$ cat config.mk
export PLATFORM = asap7
export DESIGN_NAME = postadder_sequencer
export DESIGN_NICKNAME = d
export VERILOG_FILES = /design/src/rtl/postadder_sequencer.sv
export SDC_FILE = /design/constraint.sdc
export NUM_CORES = 1
export LEC_CHECK = 0
export ABC_AREA = 1
export BUFFER_PORTS_ARGS = -buffer_cell BUFx2_ASAP7_75t_R
export CAP_MARGIN = 20
export CORE_ASPECT_RATIO = 1.5
export CORE_MARGIN = 1
export CORE_UTILIZATION = 55
export CORNER = WC
export CTS_CLUSTER_SIZE = 20
export DETAILED_ROUTE_END_ITERATION = 16
export MAX_ROUTING_LAYER = M5
export PLACE_DENSITY = 0.8
export SYNTH_ARGS = -nofsm -noshare
export SYNTH_HDL_FRONTEND = slang
export SYNTH_SLANG_ARGS = --single-unit
$ cat constraint.sdc
# times in ps, capacitances in fF
create_clock -name clk -period 390 [get_ports clk]
set_input_delay 39 -clock clk [delete_from_list [all_inputs] [get_ports clk]]
set_output_delay 39 -clock clk [all_outputs]
set_load 3 [all_outputs]
$ cat src/rtl/postadder_sequencer.sv
`default_nettype none
// ============================================================================
//  Module   : postadder_sequencer
//  Brief    : Instruction-driven controller for the three-accumulator
//             post-adder. Buffers packed control words in a small FIFO,
//             issues each word for rpt+1 non-stalled cycles on registered
//             mode/addr/outsel outputs, and flags captured results with a
//             dout_valid pulse aligned to the post-adder's registered dout.
//  Revision : 1.0 - initial release
// ============================================================================
module postadder_sequencer #(
    parameter int FIFO_DEPTH = 4,
    parameter int RPT_W      = 4,
    parameter int OUT_LAT    = 1
) (
    input  logic                clk,
    input  logic                rstn,
    input  logic                instr_valid,
    output logic                instr_ready,
    input  logic [16+RPT_W-1:0] instr_data,
    input  logic                stall,
    input  logic                flush,
    output logic [2:0]          mode1,
    output logic [2:0]          mode2,
    output logic [2:0]          mode3,
    output logic [1:0]          addr2,
    output logic [1:0]          addr3,
    output logic [1:0]          outsel,
    output logic                dout_valid,
    output logic                busy
);

    // ------------------------------------------------------------------------
    // Derived constants
    // ------------------------------------------------------------------------
    localparam int              c_AW   = (FIFO_DEPTH > 1) ? $clog2(FIFO_DEPTH) : 1;
    localparam int              c_DW   = 16 + RPT_W;
    localparam logic [c_AW:0]   c_FULL = FIFO_DEPTH[c_AW:0];

    // Word field positions (control fields occupy [14:0], capture flag [15])
    localparam int              c_CAP_BIT = 15;

    // ------------------------------------------------------------------------
    // State machine encoding: IDLE has no active word, ISSUE holds one
    // ------------------------------------------------------------------------
    typedef enum logic [0:0] {
        S_IDLE  = 1'b0,
        S_ISSUE = 1'b1
    } state_t;

    state_t             r_state;
    state_t             w_state_nxt;

    // FIFO storage and bookkeeping
    logic [c_DW-1:0]    r_mem [FIFO_DEPTH];
    logic [c_AW-1:0]    r_wr_ptr;
    logic [c_AW-1:0]    r_rd_ptr;
    logic [c_AW:0]      r_count;
    logic               w_full;
    logic               w_empty;
    logic               w_push;
    logic               w_pop;
    logic [c_DW-1:0]    w_head;

    // Active word and its remaining repeat count
    logic [15:0]        r_active;
    logic [RPT_W-1:0]   r_rpt_cnt;

    // Issue decisions for the coming edge
    logic               w_issue;
    logic               w_final;

    // Registered control outputs
    logic [2:0]         r_mode1;
    logic [2:0]         r_mode2;
    logic [2:0]         r_mode3;
    logic [1:0]         r_addr2;
    logic [1:0]         r_addr3;
    logic [1:0]         r_outsel;
    logic               r_issuing;
    logic               r_cap_flag;
    logic [OUT_LAT-1:0] r_pipe;

    // ------------------------------------------------------------------------
    // FIFO status and handshake; flush swallows a same-cycle push
    // ------------------------------------------------------------------------
    assign w_full      = (r_count == c_FULL);
    assign w_empty     = (r_count == '0);
    assign instr_ready = ~w_full;
    assign w_push      = instr_valid & ~w_full & ~flush;
    assign w_head      = r_mem[r_rd_ptr];

    // Storage array: written on accepted pushes, no reset needed
    always_ff @(posedge clk) begin
        if (w_push) begin
            r_mem[r_wr_ptr] <= instr_data;
        end
    end

    // Pointer and occupancy tracking; flush empties the queue outright
    always_ff @(posedge clk or negedge rstn) begin
        if (!rstn) begin
            r_wr_ptr <= '0;
            r_rd_ptr <= '0;
            r_count  <= '0;
        end else if (flush) begin
            r_wr_ptr <= '0;
            r_rd_ptr <= '0;
            r_count  <= '0;
        end else begin
            if (w_push) begin
                r_wr_ptr <= r_wr_ptr + 1'b1;
            end
            if (w_pop) begin
                r_rd_ptr <= r_rd_ptr + 1'b1;
            end
            case ({w_push, w_pop})
                2'b10:   r_count <= r_count + 1'b1;
                2'b01:   r_count <= r_count - 1'b1;
                default: r_count <= r_count;
            endcase
        end
    end

    // ------------------------------------------------------------------------
    // State register
    // ------------------------------------------------------------------------
    always_ff @(posedge clk or negedge rstn) begin
        if (!rstn) begin
            r_state <= S_IDLE;
        end else begin
            r_state <= w_state_nxt;
        end
    end

    // Next-state, pop and issue decisions; flush overrides everything
    always_comb begin
        w_state_nxt = r_state;
        w_pop       = 1'b0;
        w_issue     = 1'b0;
        w_final     = 1'b0;
        if (flush) begin
            w_state_nxt = S_IDLE;
        end else begin
            case (r_state)
                S_IDLE: begin
                    if (!w_empty && !stall) begin
                        w_pop       = 1'b1;
                        w_state_nxt = S_ISSUE;
                    end
                end
                S_ISSUE: begin
                    if (!stall) begin
                        w_issue = 1'b1;
                        if (r_rpt_cnt == '0) begin
                            // Last repeat: chain straight into the next word
                            // when one is waiting so there is no bubble.
                            w_final = 1'b1;
                            if (!w_empty) begin
                                w_pop = 1'b1;
                            end else begin
                                w_state_nxt = S_IDLE;
                            end
                        end
                    end
                end
                default: begin
                    w_state_nxt = S_IDLE;
                end
            endcase
        end
    end

    // Active word register and repeat counter (frozen while stalled)
    always_ff @(posedge clk or negedge rstn) begin
        if (!rstn) begin
            r_active  <= '0;
            r_rpt_cnt <= '0;
        end else if (flush) begin
            r_rpt_cnt <= '0;
        end else if (w_pop) begin
            r_active  <= w_head[15:0];
            r_rpt_cnt <= w_head[c_DW-1:16];
        end else if (w_issue && !w_final) begin
            r_rpt_cnt <= r_rpt_cnt - 1'b1;
        end
    end

    // ------------------------------------------------------------------------
    // Registered post-adder controls: word fields on issue cycles, NOP modes
    // otherwise; addresses and outsel keep their last issued values.
    // ------------------------------------------------------------------------
    always_ff @(posedge clk or negedge rstn) begin
        if (!rstn) begin
            r_mode1    <= 3'b000;
            r_mode2    <= 3'b000;
            r_mode3    <= 3'b000;
            r_addr2    <= 2'b00;
            r_addr3    <= 2'b00;
            r_outsel   <= 2'b00;
            r_issuing  <= 1'b0;
            r_cap_flag <= 1'b0;
        end else begin
            r_issuing  <= w_issue;
            // Marks the cycle showing a capture word's final repeat
            r_cap_flag <= w_final & r_active[c_CAP_BIT];
            if (w_issue) begin
                r_mode1  <= r_active[2:0];
                r_mode2  <= r_active[5:3];
                r_mode3  <= r_active[8:6];
                r_addr2  <= r_active[10:9];
                r_addr3  <= r_active[12:11];
                r_outsel <= r_active[14:13];
            end else begin
                r_mode1  <= 3'b000;
                r_mode2  <= 3'b000;
                r_mode3  <= 3'b000;
            end
        end
    end

    // ------------------------------------------------------------------------
    // dout_valid delay line: the capture marker enters at the end of the
    // final issue cycle and emerges OUT_LAT cycles later.
    // ------------------------------------------------------------------------
    generate
        if (OUT_LAT == 1) begin : g_pipe_single
            // Single-stage delay line
            always_ff @(posedge clk or negedge rstn) begin
                if (!rstn) begin
                    r_pipe <= '0;
                end else if (flush) begin
                    r_pipe <= '0;
                end else begin
                    r_pipe <= r_cap_flag;
                end
            end
        end else begin : g_pipe_multi
            // Multi-stage shift register, keeps shifting through stalls
            always_ff @(posedge clk or negedge rstn) begin
                if (!rstn) begin
                    r_pipe <= '0;
                end else if (flush) begin
                    r_pipe <= '0;
                end else begin
                    r_pipe <= {r_pipe[OUT_LAT-2:0], r_cap_flag};
                end
            end
        end
    endgenerate

    // ------------------------------------------------------------------------
    // Output assignments
    // ------------------------------------------------------------------------
    assign mode1      = r_mode1;
    assign mode2      = r_mode2;
    assign mode3      = r_mode3;
    assign addr2      = r_addr2;
    assign addr3      = r_addr3;
    assign outsel     = r_outsel;
    assign dout_valid = r_pipe[OUT_LAT-1];

    // Busy covers queued words, the active word, a word showing on the
    // outputs, and any capture still travelling toward dout.
    assign busy = ~w_empty | (r_state == S_ISSUE) | r_issuing | r_cap_flag | (|r_pipe);

endmodule
`default_nettype wire

# Yosys cells after proc, flatten, opt, wreduce, memory -nomap -nowiden
# Memories as Yosys holds them, arrays and structs flattened.
# Cells that the tools add are included.
# W data, S select, Z words.
[op_classes] muxes=32 n_reduce_logical=12 add_sub_neg=5 bitwise=11 eq_ne=3
[ops] cell="$mux W1" n=18
[ops] cell="$mux W3" n=4
[ops] cell="$mux W4" n=3
[ops] cell="$mux W2" n=4
[ops] cell="$pmux W3 S2" n=1
[ops] cell="$reduce_bool A3 Y1" n=2
[ops] cell="$add A2 B1 Y2 const B" n=2
[ops] cell="$logic_not A4 Y1" n=1
[ops] cell="$not A1 Y1" n=4
[ops] cell="$or A1 B1 Y1" n=4
[ops] cell="$pmux W1 S2" n=2
[ops] cell="$reduce_bool A2 Y1" n=2
[ops] cell="$sub A4 B1 Y4 const B" n=1
[ops] cell="$add A3 B1 Y3 const B" n=1
[ops] cell="$and A1 B1 Y1" n=3
[ops] cell="$eq A3 B3 Y1 const B" n=1
[ops] cell="$logic_not A1 Y1" n=3
[ops] cell="$logic_not A3 Y1" n=1
[ops] cell="$sub A3 B1 Y3 const B" n=1
[ops] cell="$eq A2 B1 Y1 const B" n=1
[ops] cell="$eq A2 B2 Y1 const B" n=1
[ops] cell="$logic_and A1 B1 Y1" n=2
[ops] cell="$reduce_and A2 Y1" n=1
[word_totals] wordCells=79 output_inout_bits=18 ram_bits=80 regBits=46 inputBits=25 memories=1
[memory_table] memory="r_mem" depth=4 word_bits=20 rd=1 rd_ports_with_merged_regs=0 write_ports=1 line_no="55" source="logic [c_DW-1:0] r_mem [FIFO_DEPTH];"

# Longest topological paths before layout
# Gate-level depths: netlist (run 1).
[depth] word_depth=10 depth_mapped=9 depth_no_buf=9

# Worst setup path after synthesis (run 1)
# No wires, ideal clock.
[synth_path] kind="register to register" start="register r_count[0]" end="register r_count[2]" n_path_buf=0 period_less_slack_ps=412.7 setup_ps=36.1 path_stages_with_launch=10 t_required_ps=353.9 arrival_time_ps=376.6 path_slack_ps=-22.7 path_cell_list="DFFASRHQNx1 -> NAND2x2 -> OAI21x1 -> INVx3 -> NAND2x2 -> NAND2x2 -> NAND2x2 -> OAI21x1 -> AND2x4 -> NOR2x2"
[synth_via] elab_chain_cells=9 elab_cells_between_ends=20 classes_between="add/sub (2); eq/ne (3); mux (8); bitwise (3); reduce/logical (4)"
[synth_lines] element="start, declared" line_no="58" source="logic [c_AW:0] r_count;"
[synth_lines] element="start signal, assigned" line_no="118" source="2'b10: r_count <= r_count + 1'b1;"
[synth_lines] element="start signal, assigned" line_no="119" source="2'b01: r_count <= r_count - 1'b1;"
[synth_lines] element="start signal, assigned" line_no="120" source="default: r_count <= r_count;"
[synth_lines] element="$logic_not A3 Y1" line_no="88" source="assign w_empty = (r_count == '0);"
[synth_lines] element="$mux W1 / $logic_not A1 Y1 (equally long branches)"
[synth_lines] element="$mux W1 / $logic_and A1 B1 Y1 (equally long branches)" line_no="155, 147"
[synth_lines] element="$mux W1 (on tied branches)" line_no="153, 147"
[synth_lines] element="$pmux W1 S2" line_no="145" source="case (r_state)"
[synth_lines] element="$mux W1" line_no="142" source="if (flush) begin"
[synth_lines] element="$eq A2 B1 Y1 / $eq A2 B2 Y1 (equally long branches)" line_no="117" source="case ({w_push, w_pop})"
[synth_lines] element="$pmux W3 S2" line_no="117"
[synth_lines] element="$mux W3" line_no="106" source="end else if (flush) begin"
# Parallel ways exist; a longest one is shown, timed or not.
# A chain may end at the register's enable or synchronous reset.

# Worst setup path in the final report (run 1)
[layout_path] start="register r_count[1]" end="memory r_mem[3][12] in the netlist's numbering"
[layout_via] elab_chain_cells=6
[layout_lines] element="$eq A3 B3 Y1" line_no="87" source="assign w_full = (r_count == c_FULL);"
[layout_lines] element="$not A1 Y1" line_no="90" source="assign w_push = instr_valid & ~w_full & ~flush;"
[layout_lines] element="$and A1 B1 Y1 (2 in a row)" line_no="90"
[layout_lines] element="$mux W1" line_no="95" source="if (w_push) begin"
[layout_lines] element="$mux W1 (not written as such)" line_no="96" source="r_mem[r_wr_ptr] <= instr_data;"
[layout_lines] element="end, declared" line_no="55"
# Every way passes these cells.

==> results of run 1 <==
[state kept, by name, summed over array words and instances, names as in the netlist, 2 cells and up]
register and cells:
r_count 3, outsel 2, r_wr_ptr 2, addr3 2
mode3 3, r_mem 80, r_rpt_cnt 4, mode2 3
addr2 2, mode1 3, r_rd_ptr 2, r_active 16
[cell usage after synthesis, types with 2 or more instances]
cell	count
NAND2x2	7
BUFx3	10
OR3x1	5
AND3x1	15
AND2x2	25
OR2x2	2
BUFx6f	3
AND3x4	3
AO21x1	135
OAI21x1	9
DFFASRHQNx1	46
NAND2x1	34
AOI21x1	11
NOR2x2	4
AO21x2	10
DFFHQNx1	80
BUFx2	20
NOR2x1	82
OA21x2	39
INVx1	42
[kinds of logic after synthesis]
group / synth area share
flops: 0.495
simple gates: 0.205
compound gates: 0.235
buf+inv: 0.0607
other cells: 0.000531
xor+xnor: 0.00389
[worst paths after layout]
kind,from,end,slack [ps],depth (start not counted)
worst max-delay path,r_count[1]$_DFFE_PN0P_,r_mem[3][12]$_DFFE_PP_,-19,8
worst min-delay path,rstn,r_count[0]$_DFFE_PN0P_,-0.4,4
worst max register to register,r_count[1]$_DFFE_PN0P_,r_mem[3][12]$_DFFE_PP_,-19,8
worst min register to register,r_active[5]$_DFFE_PN0P_,mode2[2]$_DFF_PN0_,89,2
max in group asynchronous,rstn,r_wr_ptr[1]$_DFFE_PN0P_,330,4
min in group clk,stall,r_state$_DFF_PN0_,3,5
[routing by layer]
layer | vias up | global-route usage | part of all wire
M1 | 2273 | - | -
M2 | 2965 | 0.186 | 0.35
M3 | 280 | 0.202 | 0.55
M4 | 39 | 0.0206 | 0.069
M5 | 0 | 0.0286 | 0.027
M6 | 0 | - | 0
M7 | - | - | 0
[what timing repair did]
| item | CTS | global route |
|---|---|---|
| pin swaps | 9 | 10 |
| hold buffers | 46 | 0 |
| endpoints found under the hold margin | 105 | 0 |
| gates resized for setup | 29 | 31 |
| setup endpoints to repair | 82 | 107 |
| cloned | 1 | 5 |
| setup buffers | 6 | 8 |
[placed cells by master, fill, tap and decap left out]
master       netlist  layout
AO32x1             1       1
BUFx4f             0       7
DFFASRHQNx1       46      46
BUFx2             20     115
AND2x2            25      24
BUFx3             10      11
TIEHIx1            1      46
BUFx10             0      18
OAI21x1            9       9
AO21x2            10      10
NOR3x1             1       1
BUFx6f             3      15
OR3x1              5       5
XOR2x2             1       1
AND3x1            15      15
AOI21x1           11      11
INVx3              1       6
OAI22x1            1       1
OR2x2              2       2
AND2x4             1       2
OR5x1              1       1
XNOR2x2            1       1
NOR2x2             4      21
BUFx24             0       1
INVx5              0       1
DFFHQNx1          80      80
AND3x4             3       3
INVx2              1       6
NOR2x1            82      65
INVx6              0       1
INVx1             42      38
OA21x2            39      39
NAND2x2            7       9
AO21x1           135     135
BUFx5              0       1
BUFx12f            1      11
BUFx4              0       1
NAND2x1           34      32
[worst max-delay path, delay by kind of cell (launching register included)]
| family | cells | cell delay [ps] |
|---|---|---|
| and+or+nand+nor | 4 | 144 |
| buffers and inverters | 2 | 73 |
| DFF | 1 | 109 |
| AOI/OAI and AO/OA | 2 | 71 |
[final cells by class]
cell class / instances / area, um^2 / area share
sequential: 126 / 40.8 / 0.385
multi-input combinational: 388 / 37.8 / 0.356
timing repair buffer: 156 / 14.9 / 0.141
clock buffer: 24 / 4.64 / 0.0437
tap: 110 / 3.21 / 0.0303
inverter: 44 / 2.04 / 0.0193
tie: 46 / 2.01 / 0.0190
clock inverter: 8 / 0.627 / 0.00591
[power groups by stage]
stage          combinational (mW)  clock [mW]  sequential [mW]
2_1_floorplan               0.378           0            0.584
3_3_place_gp                0.439           0            0.587
3_5_place_dp                0.446           0            0.590
4_1_cts                     0.469       0.320            0.584
5_1_grt                     0.511       0.329            0.596
6_report                    0.488       0.317            0.589
==> flow_metrics.tcl, run 1 <==
set metrics [dict create \
    status "complete, but fails checks" \
    violations "hold timing, setup timing" \
    n_fill_cell 671 \
    stdcell_area_um2 106 \
    worstMarginPinSlew_ps 134 \
    ctsLongestPathBuffers 2 \
    setup_ws_ps -19.3 \
    finalSetupTns_ps -982 \
    placed_cell_area_um2 92.7 \
    die-area_um2 204 \
    clock_latency_ps 122 \
    post-route-drc-count 0 \
    clk_pin_slew_worst_paths_ps 21 \
    drv_slew 0 \
    core-area_um2 148 \
    path_class "register to register" \
    via_count 5557 \
    cellLeakagePower_nw 1320 \
    grt_pass1_vias 5214 \
    htree_levels 4 \
    boundaryPins 43 \
    crit_path_end_kind "register" \
    yosysUniqueCellTypes 31 \
    switchingPower_mw 0.415 \
    seqPwrFrac 0.423 \
    fin_hold_ws_ps -0.412 \
    max_freq_mhz 2440 \
    hold_violations 2 \
    vdd_ir_drop_max_v 0.00564 \
    dp_hpwl_um 997 \
    max_slew_margin 0.583 \
    hold_path_class "primary input to async pin" \
    die_w_um 12.0 \
    yosysTopAreaCellShare 0.283 \
    drt-pass1-iter-count 3 \
    grt_max_degree 27 \
    fin_crit_sh 1.05 \
    synth_seq_cells 126 \
    crit_chain "NAND2x2 > OAI21x1 > NOR2x2 > BUFx6f > AND3x4 > BUFx12f > NOR2x1 > AO21x1" \
    cts_sinks 126 \
    portBuffers 42 \
    total_power_mw 1.39 \
    yosysTopAreaCell "DFFHQNx1" \
    syn_area_um2 82.4 \
    fin_skew_ps 8.24 \
    critical_path.max_fanout 7 \
    wl_m4_um 104 \
    cts_tree "done" \
    wl_m3_um 828 \
    synth_area_leaders "DFFHQNx1 (28%), DFFASRHQNx1 (21%), AO21x1 (14%)" \
    ys.flop_type "DFFHQNx1" \
    setup_viol 83 \
    ant_nets 0 \
    worstSetupStartpointType "register" \
    synth_cells 593 \
    swShare 0.298 \
    grt_usage 0.118 \
    layout-drive-gt1-share 0.386 \
    initial_utilization 0.559 \
    grt_pass1_wl_um 2410 \
    cts-root-buf "BUFx4" \
    avgSynthCellArea_um2 0.139 \
    critPathSlowestCell "DFFASRHQNx1" \
    antenna_cells 0 \
    fin_crit_ps 409 \
    cp.arrival_ps 519 \
    power_frac_comb 0.350 \
    utilization 0.718 \
    nets 804 \
    critPathMaxStageDelay_ps 109 \
    ys_warn_count 1 \
    die_height_um 17.0 \
    synth-async-reset-ratio 0.365 \
    dpl.cell_count 804 \
    routed_wl_um 1510 \
    rsz0062_at_grt "true" \
    cts_buffers 17 \
    wl_m2_um 535 \
    gr-total-overflow 0 \
    yosysSeqAreaShare 0.495 \
    intPower_mw 0.978 \
    clkPwrFrac 0.227 \
    place_ws_ps -6.30 \
    gp_congestion 0.562 \
    max_cap_viol_count 0 \
    p_per_area_nw_per_um2 13200 \
    vias_per_cell 6.16 \
    cp.required_ps 500 \
    drt_first_iter_violations 117 \
    post_drt_wl_per_cell_um 1.67 \
    layoutNonFillerInstCount 902 \
    layout-area-overhead-vs-synth_pct 28.6 \
    rows 55 \
]
Note: power is estimated with default switching activity, not from simulation.
==> run 2, diff against run 1 <==
Settings changed: CORE_UTILIZATION 55 to 56, CTS_BUF_LIST set to BUFx2_ASAP7_75t_R BUFx4_ASAP7_75t_R BUFx8_ASAP7_75t_R, PLACE_DENSITY 0.8 to 0.83.
==> flow_metrics.tcl, run 2 (synthesis gave the netlist of run 1 again) <==
set metrics [dict create \
    wl_m3_um 765 \
    cellLeakagePower_nw 1220 \
    r2r_start "r_count[1]$_DFFE_PN0P_" \
    antenna_cells 0 \
    die-area_um2 201 \
    drt_first_iter_violations 141 \
    clock_latency_ps 113 \
    rows 54 \
    setup_ws_ps -20.8 \
    fin_crit_ps 411 \
    vias_per_cell 6.13 \
    grt_pass1_wl_um 2330 \
    mostFrequentLayoutCell "AO21x1" \
    cts_sinks 126 \
    n_fill_cell 704 \
    max_freq_mhz 2430 \
    drv_slew 0 \
    setup_viol 89 \
    fin_crit_sh 1.05 \
    drt-pass1-iter-count 4 \
    fin_skew_ps 7.15 \
    dp_hpwl_um 999 \
    grt_usage 0.117 \
    htree_levels 4 \
    path_class "register to register" \
    max_slew_margin 0.571 \
    ant_nets 0 \
    rsz0062_at_grt "true" \
    largest_reg_flops 80 \
    gr-total-overflow 0 \
    cts_tree "done" \
    largest_register "r_mem" \
    cp.arrival_ps 502 \
    post-route-drc-count 0 \
    hold_path_class "primary input to async pin" \
    gp_congestion 0.571 \
    utilization 0.721 \
    ctsLongestPathBuffers 2 \
    grt_max_degree 26 \
    critPathLaunch "r_count[1]$_DFFE_PN0P_" \
    nets 802 \
    cts_buffers 17 \
    via_count 5502 \
    die_height_um 16.9 \
    layout-drive-gt1-share 0.378 \
    crit_path_end_kind "register" \
    total_power_mw 1.32 \
    reg_top3 "r_mem x80, r_active x16, r_rpt_cnt x4" \
    mostFrequentLayoutCells "AO21x1 (135), BUFx2 (115), DFFHQNx1 (80)" \
    violations "setup timing" \
    routed_wl_um 1420 \
    critical_path.max_fanout 7 \
    max_cap_viol_count 0 \
    clk_pin_slew_worst_paths_ps 25 \
    hold_violations 0 \
    p_per_area_nw_per_um2 12800 \
    boundaryPins 43 \
    core-area_um2 143 \
    initial_utilization 0.575 \
    worstMarginPinSlew_ps 137 \
    grt_pass1_vias 5239 \
    wl_m4_um 100 \
    status "complete, but fails checks" \
    wl_m2_um 515 \
    cts-root-buf "BUFx4" \
    cp.required_ps 482 \
    worstSetupStartpointType "register" \
    portBuffers 42 \
    layout-area-overhead-vs-synth_pct 25.4 \
    die_w_um 11.9 \
    post_drt_wl_per_cell_um 1.58 \
    vdd_ir_drop_max_v 0.00467 \
]
==> run 2: final timing paths <==
path	endpoint	slack [ps]	depth (start not counted)
worst max-delay path	r_mem[0][18]$_DFFE_PP_	-21	9
worst min-delay path	mode3[1]$_DFF_PN0_	5	4
worst max register to register	r_mem[0][18]$_DFFE_PP_	-21	9
worst min register to register	dout_valid$_DFF_PN0_	86	1
max in group asynchronous	r_wr_ptr[0]$_DFFE_PN0P_	325	4
min in group clk	dout_valid$_DFF_PN0_	7	4
==> run 2: critical path, cell delays in order, from the launching register on <==
cell         delay [ps]
DFFASRHQNx1         106
NAND2x2              32
BUFx6f               30
OAI21x1              27
NOR2x2               26
AND2x4               34
NAND2x2              29
BUFx6f               49
NAND2x2              18
OA21x2               34
==> run 2: routing by layer <==
layer	share of wire	global-route usage
M2	0.36	0.186
M3	0.54	0.195
M4	0.070	0.0260
M5	0.027	0.0301
M6	0	-
M7	0	-
==> run 2: what timing repair did <==
item / CTS / global route
hold buffers: 46 / 0
hold endpoints to repair: 104 / 0
setup endpoints to repair: 4 / 104
gates cloned: 0 / 2
setup buffers: 4 / 10
pin swaps: 7 / 5
resized for setup: 7 / 38
==> run 2: area by class of cell <==
cell class                      instances  area, um^2  share of cell area
Timing Repair Buffer                  154        13.6               0.132
Tie cell                               46        2.01              0.0195
Tap cell                              108        3.15              0.0305
Clock inverter                         12       0.889             0.00860
Multi-Input combinational cell        388        37.6               0.363
Sequential cell                       126        40.8               0.394
Inverter                               44        2.04              0.0197
Clock buffer                           20        3.32              0.0322
==> run 2: power by group <==
group | switching [mW] | total [mW] | internal, mW
logic | 0.210 | 0.486 | 0.276
registers | 0.0815 | 0.585 | 0.504
clock network | 0.115 | 0.252 | 0.137
==> run 2: stage by stage <==
stage	setup TNS (ps)	instance area, um^2	setup WS, ps	hold WS (ps)	instances
3_5_place_dp	0	92.9	2.50	68.6	804
5_1_grt	-2294	103	-34.2	3.31	898
4_1_cts	-909	101	-16.8	5.50	886
3_3_place_gp	0	92.9	9.58	68.2	804
6_report	-1246	103	-20.8	5.39	898
2_1_floorplan	-536	84.5	-22.6	10.8	638
==> run 3, diff against run 2 <==
--- a/config.mk
+++ b/config.mk
@@ -6,5 +6,4 @@
 export NUM_CORES = 1
 export LEC_CHECK = 0
-export ABC_AREA = 1
 export BUFFER_PORTS_ARGS = -buffer_cell BUFx2_ASAP7_75t_R
 export CAP_MARGIN = 20
==> constraint.sdc (replaced) <==
# times in ps, capacitances in fF
create_clock -name clk -period 390 [get_ports clk]
set_input_delay 39 -clock clk [delete_from_list [all_inputs] [get_ports clk]]
set_output_delay 39 -clock clk [all_outputs]
set_load 1 [all_outputs]
==> flow_metrics.tcl, run 3 <==
set metrics [dict create \
    htree_levels 4 \
    largest_reg_flops 80 \
    setup_ws_ps -28.0 \
    crit_chain "BUFx2 > NAND2x2 > BUFx2 > OA221x2 > BUFx3 > OAI21x1 > AND3x1 > OA21x2" \
    layout-area-overhead-vs-synth_pct 22.0 \
    cp.arrival_ps 506 \
    fin_crit_ps 418 \
    layout-drive-gt1-share 0.390 \
    critical_path.max_fanout 5 \
    r2r.worst_path.cells 8 \
    synth_cells 591 \
    initial_utilization 0.574 \
    synth_compound_area_frac 0.226 \
    drv_slew 0 \
    cts_tree "done" \
    via_count 5551 \
    yosysTopAreaCell "DFFHQNx1" \
    largest_register "r_mem" \
    post_drt_wl_per_cell_um 1.73 \
    path_class "register to register" \
    ant_nets 0 \
    fin_skew_ps 8.82 \
    routed_wl_um 1530 \
    rsz0062_at_grt "true" \
    worstSetupStartpointType "register" \
    topRoutingLayerUsed "M5" \
    die-area_um2 200 \
    synthAdderAreaFrac 0 \
    critPathMaxStageDelay_ps 91 \
    max_cap_viol_count 0 \
    synth_comb_area_leader "compound AO/OA/AOI/OAI gates" \
    boundaryPins 43 \
    synth-xor-area-share 0.00780 \
    reg_top3 "r_mem x80, r_active x16, r_rpt_cnt x4" \
    max_slew_margin 0.662 \
    fin_crit_sh 1.07 \
    stdcell_area_um2 100 \
    critPathSlowestCell "DFFASRHQNx1" \
    synth_area_leaders "DFFHQNx1 (28%), DFFASRHQNx1 (21%), AO21x1 (9.8%)" \
    portBuffers 42 \
    cts-root-buf "BUFx4" \
    synth-async-reset-ratio 0.365 \
    post-route-drc-count 0 \
    drt-pass1-iter-count 4 \
    yosysSeqAreaShare 0.496 \
    violations "setup timing" \
    cts_sinks 126 \
    synth_common_cells "AO21x1 (92), DFFHQNx1 (80), NOR2x1 (70)" \
    core-area_um2 143 \
    yosysTopAreaCellShare 0.284 \
    hold_violations 0 \
    setup_viol 71 \
    grt_pass1_vias 5307 \
    ctsLongestPathBuffers 2 \
    n_fill_cell 713 \
    hold_depth 5 \
    avgSynthCellArea_um2 0.139 \
    finalSetupTns_ps -837 \
    clk_pin_slew_worst_paths_ps 24 \
    synth_seq_cells 126 \
    drt_first_iter_violations 149 \
    mostFrequentLayoutCells "BUFx2 (109), AO21x1 (92), DFFHQNx1 (80)" \
    ys.flop_type "DFFHQNx1" \
    crit_path_end_kind "register" \
    synth-simple-area-share 0.191 \
    dp_hpwl_um 1040 \
    max_freq_mhz 2390 \
    nets 786 \
    grt_usage 0.122 \
    cp.required_ps 478 \
    syn_area_um2 82.2 \
    wl_m3_um 842 \
    mostFrequentLayoutCell "BUFx2" \
    ys_warn_count 1 \
    die_height_um 16.8 \
    wl_m2_um 533 \
    wl_m4_um 117 \
    synth_most_common_cell "AO21x1" \
    rows 54 \
    crit_top_cell "BUFx2" \
    p_per_area_nw_per_um2 12500 \
    placed_cell_area_um2 90.8 \
    worstMarginPinSlew_ps 108 \
    cts_buffers 17 \
    status "complete, but fails checks" \
    hold_path_class "primary input to register" \
    vdd_ir_drop_max_v 0.00411 \
    grt_pass1_wl_um 2430 \
    cellLeakagePower_nw 1170 \
    grt_max_degree 38 \
    gp_congestion 0.589 \
    rrSetupSlack_ps -28 \
    gr-total-overflow 0 \
    clock_latency_ps 115 \
    die_w_um 11.9 \
    antenna_cells 0 \
    vias_per_cell 6.29 \
    yosysUniqueCellTypes 33 \
]
-- run 3: worst paths after layout --
path | startpoint | endpoint
max | r_count[1]$_DFFE_PN0P_ | r_count[1]$_DFFE_PN0P_
min | stall | r_state$_DFF_PN0_
max reg2reg | r_count[1]$_DFFE_PN0P_ | r_count[1]$_DFFE_PN0P_
min reg2reg | r_cap_flag$_DFF_PN0_ | dout_valid$_DFF_PN0_
max in group asynchronous | rstn | r_active[13]$_DFFE_PN0P_
min in group asynchronous | rstn | r_count[2]$_DFFE_PN0P_
-- run 3: cell type report --
class,count,area [um^2],share of cell area
clock buffer,22,3.57,0.0356
multi-input combinational,364,35.0,0.348
timing repair buffer,142,12.3,0.122
inverter,64,2.80,0.0279
tie,46,2.01,0.0200
clock inverter,10,0.802,0.00799
sequential,126,40.8,0.406
tap,108,3.15,0.0314
-- run 3: logic make-up (layout without fill, tap and decap cells) --
group                  Yosys count  after routing
AO/OA/AOI/OAI                  184            184
other                            1             46
XOR/XNOR                         4              4
flip-flops                     126            126
AND/OR/NAND/NOR                176            176
buffers and inverters          100            238
-- run 3: routing by layer --
metal,up-vias,GRT usage
M1,2237,-
M2,3007,0.196
M3,273,0.209
M4,34,0.0245
M5,0,0.0260
M6,0,-
M7,-,-
-- run 3: critical path, delay by kind of cell (launching register included) --
| kind | cells | cell delay [ps] |
|---|---|---|
| AO/OA/AOI/OAI | 3 | 129 |
| buffers and inverters | 3 | 112 |
| flip-flops | 1 | 91 |
| AND/OR/NAND/NOR | 2 | 58 |
-- run 3: per-stage QoR --
step	total power [mW]	util	setup WS [ps]	cells	hold slack (ps)
after floorplan	0.917	-	-23.5	636	10.8
final	1.25	0.700	-28.0	882	8.88
after global routing	1.29	0.700	-37.7	882	5.37
after detailed placement	0.983	0.634	-5.50	792	46.8
after CTS	1.25	0.693	-25.4	876	1.81
after global placement	0.974	0.634	0.786	792	45.8
-- run 3: report_power, final --
| part | leakage [nW] | total, mW | switching (mW) | internal, mW |
|---|---|---|---|---|
| clock | 78.6 | 0.262 | 0.117 | 0.145 |
| sequential | 353 | 0.569 | 0.0751 | 0.494 |
| combinational | 739 | 0.423 | 0.175 | 0.248 |
| total | 1170 | 1.25 | 0.367 | 0.886 |
-- run 3: what timing repair did --
action | CTS | global route
pin swaps | 2 | 2
hold endpoints to repair | 94 | 1
endpoints found under the setup margin | 26 | 97
setup buffers | 6 | 0
hold buffers | 46 | 1
resized for setup | 12 | 21
gates cloned | 1 | 5
